===== src/rtl/csla_pkg.sv =====
// Shared types and constants for the 64-bit carry-select accumulator.
// Holds the FSM state enum, the datapath width and the saturation value.
package csla_pkg;

    localparam int DATA_W = 64;

    localparam logic [DATA_W-1:0] ACC_MAX = '1;

    typedef enum logic [1:0] {
        S_IDLE = 2'd0,
        S_ACC  = 2'd1,
        S_DONE = 2'd2
    } state_t;

endpackage


===== src/rtl/csla_64bit.sv =====
// Combinational 64-bit carry-select adder built from BLK-bit blocks.
// Ports: a, b operands; cin carry in; sum result; cout carry out.
module csla_64bit
    import csla_pkg::*;
#(
    parameter int BLK = 8
) (
    input  logic [DATA_W-1:0] a,
    input  logic [DATA_W-1:0] b,
    input  logic              cin,
    output logic [DATA_W-1:0] sum,
    output logic              cout
);

    localparam int NB = DATA_W / BLK;

    logic [NB:0] w_c;

    assign w_c[0] = cin;

    for (genvar g = 0; g < NB; g++) begin : g_blk
        logic [BLK:0] w_s0;
        logic [BLK:0] w_s1;

        // Each block precomputes both carry-in cases; the incoming
        // carry only drives the select, not a ripple through the block.
        assign w_s0 = {1'b0, a[g*BLK +: BLK]} + {1'b0, b[g*BLK +: BLK]};
        assign w_s1 = {1'b0, a[g*BLK +: BLK]} + {1'b0, b[g*BLK +: BLK]}
                    + (BLK+1)'(1);

        assign sum[g*BLK +: BLK] = w_c[g] ? w_s1[BLK-1:0] : w_s0[BLK-1:0];
        assign w_c[g+1]          = w_c[g] ? w_s1[BLK]     : w_s0[BLK];
    end

    assign cout = w_c[NB];

endmodule


===== src/rtl/csla_accum_64.sv =====
// Burst accumulator: sums 64-bit beats with a carry-select adder and
// presents sum, sticky overflow and saturating beat count per burst.
// Ports: clk, rst_n (async low); in_valid/in_ready/in_data/in_last beat
// input; out_valid/out_ready/out_sum/out_ovf/out_cnt burst result.
// Define CSLA_ACCUM_SAT_EN to saturate the sum instead of wrapping.
module csla_accum_64
    import csla_pkg::*;
#(
    parameter int CNT_W = 16
) (
    input  logic              clk,
    input  logic              rst_n,
    input  logic              in_valid,
    output logic              in_ready,
    input  logic [DATA_W-1:0] in_data,
    input  logic              in_last,
    output logic              out_valid,
    input  logic              out_ready,
    output logic [DATA_W-1:0] out_sum,
    output logic              out_ovf,
    output logic [CNT_W-1:0]  out_cnt
);

    state_t              r_state;
    logic [DATA_W-1:0]   r_acc;
    logic                r_ovf;
    logic [CNT_W-1:0]    r_cnt;
    logic [DATA_W-1:0]   r_osum;
    logic                r_oovf;
    logic [CNT_W-1:0]    r_ocnt;

    logic                w_idle;
    logic                w_take;
    logic [DATA_W-1:0]   w_a;
    logic [DATA_W-1:0]   w_sum;
    logic                w_cout;
    logic [DATA_W-1:0]   w_acc_nx;
    logic                w_ovf_nx;
    logic [CNT_W-1:0]    w_cnt_nx;

    assign w_idle = (r_state == S_IDLE);
    assign w_take = in_valid & in_ready;

    // A fresh burst starts from zero, so IDLE feeds 0 to the adder.
    assign w_a = w_idle ? '0 : r_acc;

    csla_64bit u_add (
        .a    (w_a),
        .b    (in_data),
        .cin  (1'b0),
        .sum  (w_sum),
        .cout (w_cout)
    );

`ifdef CSLA_ACCUM_SAT_EN
    // Once pinned at ACC_MAX any further nonzero beat carries out again,
    // so the accumulator stays saturated for the rest of the burst.
    assign w_acc_nx = w_cout ? ACC_MAX : w_sum;
`else
    assign w_acc_nx = w_sum;
`endif

    assign w_ovf_nx = w_idle ? 1'b0 : (r_ovf | w_cout);
    assign w_cnt_nx = w_idle ? CNT_W'(1)
                    : (&r_cnt) ? r_cnt
                    : r_cnt + CNT_W'(1);

    always_ff @(posedge clk or negedge rst_n) begin
        if (!rst_n) begin
            r_state <= S_IDLE;
            r_acc   <= '0;
            r_ovf   <= 1'b0;
            r_cnt   <= '0;
            r_osum  <= '0;
            r_oovf  <= 1'b0;
            r_ocnt  <= '0;
        end else begin
            case (r_state)
                S_IDLE, S_ACC: begin
                    if (w_take) begin
                        r_acc <= w_acc_nx;
                        r_ovf <= w_ovf_nx;
                        r_cnt <= w_cnt_nx;
                        if (in_last) begin
                            r_state <= S_DONE;
                            r_osum  <= w_acc_nx;
                            r_oovf  <= w_ovf_nx;
                            r_ocnt  <= w_cnt_nx;
                        end else begin
                            r_state <= S_ACC;
                        end
                    end
                end
                S_DONE: begin
                    if (out_ready) begin
                        r_state <= S_IDLE;
                    end
                end
                default: r_state <= S_IDLE;
            endcase
        end
    end

    assign in_ready  = (r_state != S_DONE);
    assign out_valid = (r_state == S_DONE);
    assign out_sum   = r_osum;
    assign out_ovf   = r_oovf;
    assign out_cnt   = r_ocnt;

endmodule


===== config.mk =====
export PLATFORM = ihp-sg13g2
export DESIGN_NAME = csla_accum_64
export DESIGN_NICKNAME = d
export VERILOG_FILES = /design/src/rtl/csla_pkg.sv /design/src/rtl/csla_64bit.sv /design/src/rtl/csla_accum_64.sv
export SDC_FILE = /design/constraint.sdc
export NUM_CORES = 1
export LEC_CHECK = 0
export BUFFER_PORTS_ARGS = -buffer_cell sg13g2_buf_4
export CORE_MARGIN = 20
export CORE_UTILIZATION = 48
export CTS_CLUSTER_DIAMETER = 30
export DETAILED_ROUTE_END_ITERATION = 12
export GPL_ROUTABILITY_DRIVEN = 0
export PLACE_DENSITY_LB_ADDON = 0.15
export SYNTH_ARGS = -nofsm -noshare
export SYNTH_HDL_FRONTEND = slang
export SYNTH_SLANG_ARGS = --single-unit

===== constraint.sdc =====
create_clock -name clk -period 2.95 [get_ports clk]
set_input_delay 0 -clock clk [delete_from_list [all_inputs] [get_ports clk]]
set_output_delay 0 -clock clk [all_outputs]
set_load 0.005 [all_outputs]

# ---- Yosys cells after proc, flatten, opt, wreduce, memory -nomap -nowiden
# Cells that the tools add are included.
dict set report classes {
  eq_ne 5
  n_reduce_logical 6
  bitwise_logic 2
  n_mux 22
  addsub 16
}
# op count
set ops {}
lappend ops {{adder 8 x 8 -> 9 bit} 8}
lappend ops {{2-to-1 mux 64 bit} 1}
lappend ops {{adder 9 x 1 -> 9 bit, second input constant} 7}
lappend ops {{2-to-1 mux 8 bit} 7}
lappend ops {{2-to-1 mux 16 bit} 2}
lappend ops {{adder 16 x 1 -> 16 bit, second input constant} 1}
lappend ops {{AND reduction 16 bit} 1}
lappend ops {{2-to-1 mux 1 bit} 8}
lappend ops {{2-to-1 mux 2 bit} 3}
lappend ops {{!= test 2 bit, second input constant} 2}
lappend ops {{case mux 2 bit (2 select lines)} 1}
lappend ops {{AND reduction 2 bit} 2}
lappend ops {{AND reduction 3 bit} 1}
lappend ops {{== test 2 x 1 -> 1 bit, second input constant} 1}
lappend ops {{== test 2 bit, second input constant} 1}
lappend ops {{logical NOT 2 bit} 1}
lappend ops {{!= test 2 x 1 -> 1 bit, second input constant} 1}
lappend ops {{OR reduction 2 bit} 1}
lappend ops {{bitwise AND 1 bit} 1}
lappend ops {{OR 1 bit} 1}
dict set report word_totals {
  wordCells 58
  input_bits 69
  reg_bits 164
  out_inout_bits 83
}

# ---- Logic depth before layout (Yosys ltp)
dict set report depth {
  depth_word 13
  ltp_mapped 29
  ltp_nobuf 15
}

# ---- By module
# A second synthesis with hierarchy kept.
dict set report hier_totals {
  cells_unflattened 1335
  area_unflattened_um2 20859.3
}
# module n_inst area_each_um2 cells_per_inst seq_area_each_um2
set by_module_without_submodules {}
lappend by_module_without_submodules {csla_accum_64 1 13217.6 586 8034.2}
lappend by_module_without_submodules {csla_64bit 1 7641.7 749 0.0}

# ---- Least setup slack after synthesis
# OpenSTA, ideal clock, no wires.
dict set report synth_path {
  path_type {register -> register}
  start {register r_cnt[1]}
  end {register r_ocnt[10] (netlist: out_cnt[10])}
  stages_incl_launch_ff 30
  synth_period_minus_slack_ps 2764
  slack_ps 186
  path_buffers 14
  required_time_ps 2822
  setup_time_ps 128
  arrival_time_ps 2636
  cell_sequence {dfrbpq_1 > buf_8 > and4_1 > buf_2 > and2_1 > buf_4 > and2_1 > and2_1 > buf_4 > and2_1 > buf_2 > and2_1 > buf_4 > and2_1 > buf_2 > and2_1 > buf_4 > and2_1 > buf_2 > and2_1 > buf_2 > and2_1 > buf_8 > and2_1 > buf_2 > and2_1 > buf_8 > buf_8 > o21ai_1 > o21ai_1}
}
dict set report synth_between {
  elab_chain_len 3
  word_cells_on_any_way 4
}
# element line_no
set synth_lines {}
lappend synth_lines {{from (decl)} csla_accum_64.sv:27} ;# logic [CNT_W-1:0] r_cnt;
lappend synth_lines {{from (signal assigned)} csla_accum_64.sv:83} ;# r_cnt <= w_cnt_nx;
lappend synth_lines {{adder 16 x 1 -> 16 bit / AND reduction 16 bit (equally long branches)} {csla_accum_64.sv:66, csla_accum_64.sv:65}}
lappend synth_lines {{2-to-1 mux 16 bit (*)} csla_accum_64.sv:65} ;# : (&r_cnt) ? r_cnt
lappend synth_lines {{2-to-1 mux 16 bit (*)} csla_accum_64.sv:64} ;# assign w_cnt_nx = w_idle ? CNT_W'(1)
lappend synth_lines {{to (signal assigned)} csla_accum_64.sv:88} ;# r_ocnt <= w_cnt_nx;
lappend synth_lines {{to (decl)} csla_accum_64.sv:30} ;# logic [CNT_W-1:0] r_ocnt;
# Mark *: on every way between the ends. The rest lies on a longest branch, timed or not.
# A chain may end at the register's enable or synchronous reset.

# ---- Worst setup path after layout
dict set report layout_path {
  start {register r_state[0]}
  end {register r_acc[60]}
}
dict set report layout_between {
  elab_chain_len 11
  word_cells_on_any_way 29
}
# element line_no
set layout_lines {}
lappend layout_lines {{from (decl)} csla_accum_64.sv:24} ;# state_t r_state;
lappend layout_lines {{from (signal assigned)} csla_accum_64.sv:70} ;# r_state <= S_IDLE;
lappend layout_lines {{from (signal assigned)} csla_accum_64.sv:85} ;# r_state <= S_DONE;
lappend layout_lines {{from (signal assigned)} csla_accum_64.sv:90} ;# r_state <= S_ACC;
lappend layout_lines {{logical NOT 2 bit} {csla_accum_64.sv:41, csla_accum_64.sv:78}}
lappend layout_lines {{2-to-1 mux 64 bit} csla_accum_64.sv:45} ;# assign w_a = w_idle ? '0 : r_acc;
lappend layout_lines {{adder 8 x 8 -> 9 bit} {csla_64bit.sv:27, csla_64bit.sv:28}}
lappend layout_lines {{adder 9 x 1 -> 9 bit} csla_64bit.sv:29} ;# + (BLK+1)'(1);
lappend layout_lines {{2-to-1 mux 1 bit (6 in series)} csla_64bit.sv:32} ;# assign w_c[g+1] = w_c[g] ? w_s1[BLK] : w_s0[BLK];
lappend layout_lines {{2-to-1 mux 8 bit} csla_64bit.sv:31} ;# assign sum[g*BLK +: BLK] = w_c[g] ? w_s1[BLK-1:0] : w_s0[BLK-1:0];
lappend layout_lines {{to (signal assigned)} csla_accum_64.sv:81} ;# r_acc <= w_acc_nx;
lappend layout_lines {{to (decl)} csla_accum_64.sv:25} ;# logic [DATA_W-1:0] r_acc;
# Parallel ways exist; a longest one is shown, timed or not.

==> flow_summary_export.csv <==
group,metric,value,unit
critical_path,required,3.20,ns
floorplan,initial_core_util,49.40,%
sta,hold_viol,0,
floorplan,coreArea,50960,um^2
sta,max_freq,351.5,MHz
run_status,status,"finished, violations left",
cts,cts_tree,"built",
placed_design,place_ws,-0.06885,ns
cts,cts.path.max_buffers,3,
sta,finalClockSkew,0.01868,ns
floorplan,std_cell_rows,59,
sta,slew_headroom,82.55,%
sta,post-route-min-period,2.845,ns
floorplan,die_w,269.0,um
critical_path,worstReg2RegStart,"r_state[0]$_DFFE_PN0P_",
critical_path,crit_buf_inv,3,
cells_and_area,final_common_cell,"o21ai_1",
global_routing,antenna_found_initial,0,
cells_and_area,final_util,55.16,%
sta,min_period_over_period,96.44,%
cells_and_area,antennaDiodeCount,0,
power_and_ir_drop,power.leakage,1599,nW
placed_design,port_buffers,151,
synthesis,syn-instance-count,1838,
cells_and_area,syn2layout_area_growth,11.67,%
critical_path,worstReg2RegEnd,"r_acc[60]$_DFFE_PN0P_",
synthesis,avgSynthCellArea,13.69,um^2
cts,cts_buffers,49,
run_status,violations,"fanout limit",
placed_design,dp_hpwl,40670,um
synthesis,synth_comb_area_leader,"simple AND/OR/NAND/NOR gates",
power_and_ir_drop,p_sw_share,31.20,%
synthesis,synth_fp_nets,1907,
global_routing,grt_pass1_wl,81900,um
global_routing,grt_usage,9.317,%
synthesis,synthMuxAreaShare,1.910,%
power_and_ir_drop,p_seq_share,41.8,%
critical_path,critPathTopFamily,"simple AND/OR/NAND/NOR gates",
power_and_ir_drop,p_switching,3.489,mW
cts,cts_sinks,164,
cts,ctsHtreeMaxLevel,5,
synthesis,ys_ff_latch,164,
route,first_iter_violations,699,
power_and_ir_drop,pwr-share-comb,36.6,%
critical_path,cp_slowest_cell,"or2_2",
route,firstDrtPassIters,5,
route,wl_metal3,23380,um
sta,fanout_violations,1,
floorplan,fp.dieH,269.0,um
flow_run,drv_cap,0,
floorplan,num_tap_cells,0,
route,finalWirelength,52310,um
critical_path,r2r_cells,18,
synthesis,synth_area,25170,um^2
power_and_ir_drop,p_clk_share,21.6,%
power_and_ir_drop,intPower,7.693,mW
route,wl_metal2,27290,um
sta,slew_violations,0,
cts,root_buffer,"buf_8",
route,drtAntennaViolNets,0,
critical_path,rrSetupSlack,0.10,ns
synthesis,synthSimpleGateAreaFrac,23.74,%
critical_path,cp_num_cells,18,
global_routing,grt_pass1_vias,12770,
placed_design,dp_cells,1930,
route,wl_per_cell,25.66,um
cts,clk_pin_slew,0.03,ns
sta,fin_setup_tns,0,ns
critical_path,cp-end-kind,"flip-flop",
cells_and_area,final_cell_mix,"o21ai_1, nand2_1, buf_1",
cells_and_area,drive_gt1_share,13.25,%
route,drc,0,
cts,insertion_delay,0.38,ns
synthesis,synth.distinct_cells,44,
critical_path,critical_path_class,"flip-flop to flip-flop",
sta,tightest_slew,0.4376,ns
synthesis,synthXorXnorAreaFrac,9.342,%
cells_and_area,fin_cells,2038,
global_routing,overflow,0,
synthesis,yosysSeqAreaShare,31.92,%
route,wl_metal4,1634,um
synthesis,ys_warn_count,1,
floorplan,num_io_pins,152,
critical_path,cp-start-kind,"flip-flop",
critical_path,crit_path_end,"r_acc[60]$_DFFE_PN0P_",
synthesis,synth-compound-area-share,19.66,%
sta,fin_hold_ws,0.03457,ns
route,vias_per_cell,6.261,
power_and_ir_drop,ir_drop,9760,uV
critical_path,crit_arrival,3.09,ns
global_routing,grt_max_degree,17,
critical_path,crit_path_start,"r_state[0]$_DFFE_PN0P_",
sta,rsz0062_at_grt,"yes",
sta,final.setup.worst_slack,0.1049,ns
cells_and_area,fin_nets,2105,
floorplan,die-area,72360,um^2
route,route.vias.total,12760,
power_and_ir_drop,p_per_area,397.9,nW/um^2
critical_path,worst-path-max-fanout,8,
min_path,hold_depth,4,
critical_path,slowest_delay,0.24,ns
sta,setup_viol,0,
min_path,hold_class,"primary input to flip-flop",
critical_path,cp_cell_sequence,"or2_2, buf_8, buf_2, a221oi_1, o21ai_1, a21oi_1, o21ai_1, a221oi_1, nor4_2, and3_1, o21ai_1, buf_2, a21oi_2, nor3_2, nor4_2, nor4_2, mux2_1, a22oi_1",
==> flip-flops by register name, indices dropped and copies added (netlist names) <==
name	cells
r_ovf	1
out_sum	64
r_acc	64
out_cnt	16
r_cnt	16
r_state	2
out_ovf	1
==> tightest hold or removal path, delay by kind of cell <==
family / cells / cell delay [ns]
buffers and inverters: 1 / 0.08
XOR/XNOR: 2 / 0.24
AO/OA/AOI/OAI: 1 / 0.06
==> metrics by stage <==
step / power [mW] / instance area [um^2]
floorplan: 7.766 / 25170
global placement: 8.613 / 25770
detailed placement: 8.689 / 25770
CTS: 11.18 / 27910
global route: 11.88 / 28110
finish: 11.18 / 28110
==> area by class of cell <==
cell class | count | area (um^2)
fillers | 2908 | 22850
multi-input cells | 1359 | 13810
flip-flops and latches | 164 | 8036
repair buffers | 387 | 4324
clock buffers | 49 | 1504
inverters | 75 | 411.9
clock inverters | 4 | 21.77
==> how the worst min path moves through the flow <==
stage	endpoint	startpoint	slack, ns
after floorplan	r_state[1]$_DFFE_PN0P_	out_ready	0.08
after global placement	r_state[1]$_DFFE_PN0P_	out_ready	0.17
after detailed placement	r_state[1]$_DFFE_PN0P_	out_ready	0.17
after CTS	r_acc[51]$_DFFE_PN0P_	in_data[51]	0.01
after global routing	r_acc[51]$_DFFE_PN0P_	in_data[51]	0.01
final	out_sum[37]$_DFFE_PN0P_	in_data[37]	0.03
==> power by group through the flow <==
| stage | combinational, mW | clock, mW | sequential [mW] |
|---|---|---|---|
| floorplan | 3.40 | 0 | 4.37 |
| global placement | 3.93 | 0 | 4.68 |
| detailed placement | 3.99 | 0 | 4.69 |
| CTS | 4.05 | 2.46 | 4.68 |
| global route | 4.55 | 2.57 | 4.76 |
| finish | 4.09 | 2.42 | 4.67 |
==> cell families (layout without fill, tap and decap cells) <==
family | Yosys count | count (layout)
and+or+nand+nor | 676 | 676
AOI/OAI and AO/OA | 497 | 497
DFF | 164 | 164
buffers and inverters | 315 | 515
muxes | 24 | 24
xor gates and xnor gates | 162 | 162
==> routing by layer <==
layer / global-route usage (%) / share of wire [%]
Metal5: 0 / 0
Metal4: 0.4097 / 3.1
Metal3: 15.17 / 45
Metal2: 22.48 / 52
==> cell usage after synthesis, drive strengths merged <==
master  number  area, um^2
nand3b       8       101.6
and4         4       58.06
o21ai      282        2558
nor2       120       889.1
or4          9       134.3
or3         16       208.7
nand4       15       163.3
a221oi      41       595.1
mux4         2       76.20
a21oi      107       997.9
xnor2      108        1568
a22oi       31       336.3
nor4        27       370.1
mux2        22       404.6
and3        26       330.2
nand3       53       480.8
nand2      220        1604
buf        240        2968
a21o        36       460.9
inv         75       411.9
xor2        54       783.8
and2        48       435.5
or2         31       288.5
nor2b       30       272.2
nand2b      37       341.1
nor3        32       297.6
dfrbpq     164        8034
==> repair_timing <==
| action | 4_1_cts | 5_1_grt |
|---|---|---|
| endpoints found under the hold margin | 62 | 0 |
| hold buffers | 35 | 0 |
| setup endpoints to repair | 3 | 69 |
| resized for setup | 1 | 13 |
| pin swaps | 3 | 15 |
| setup buffers | 3 | 17 |
Note: power is estimated with default switching activity, not from simulation.
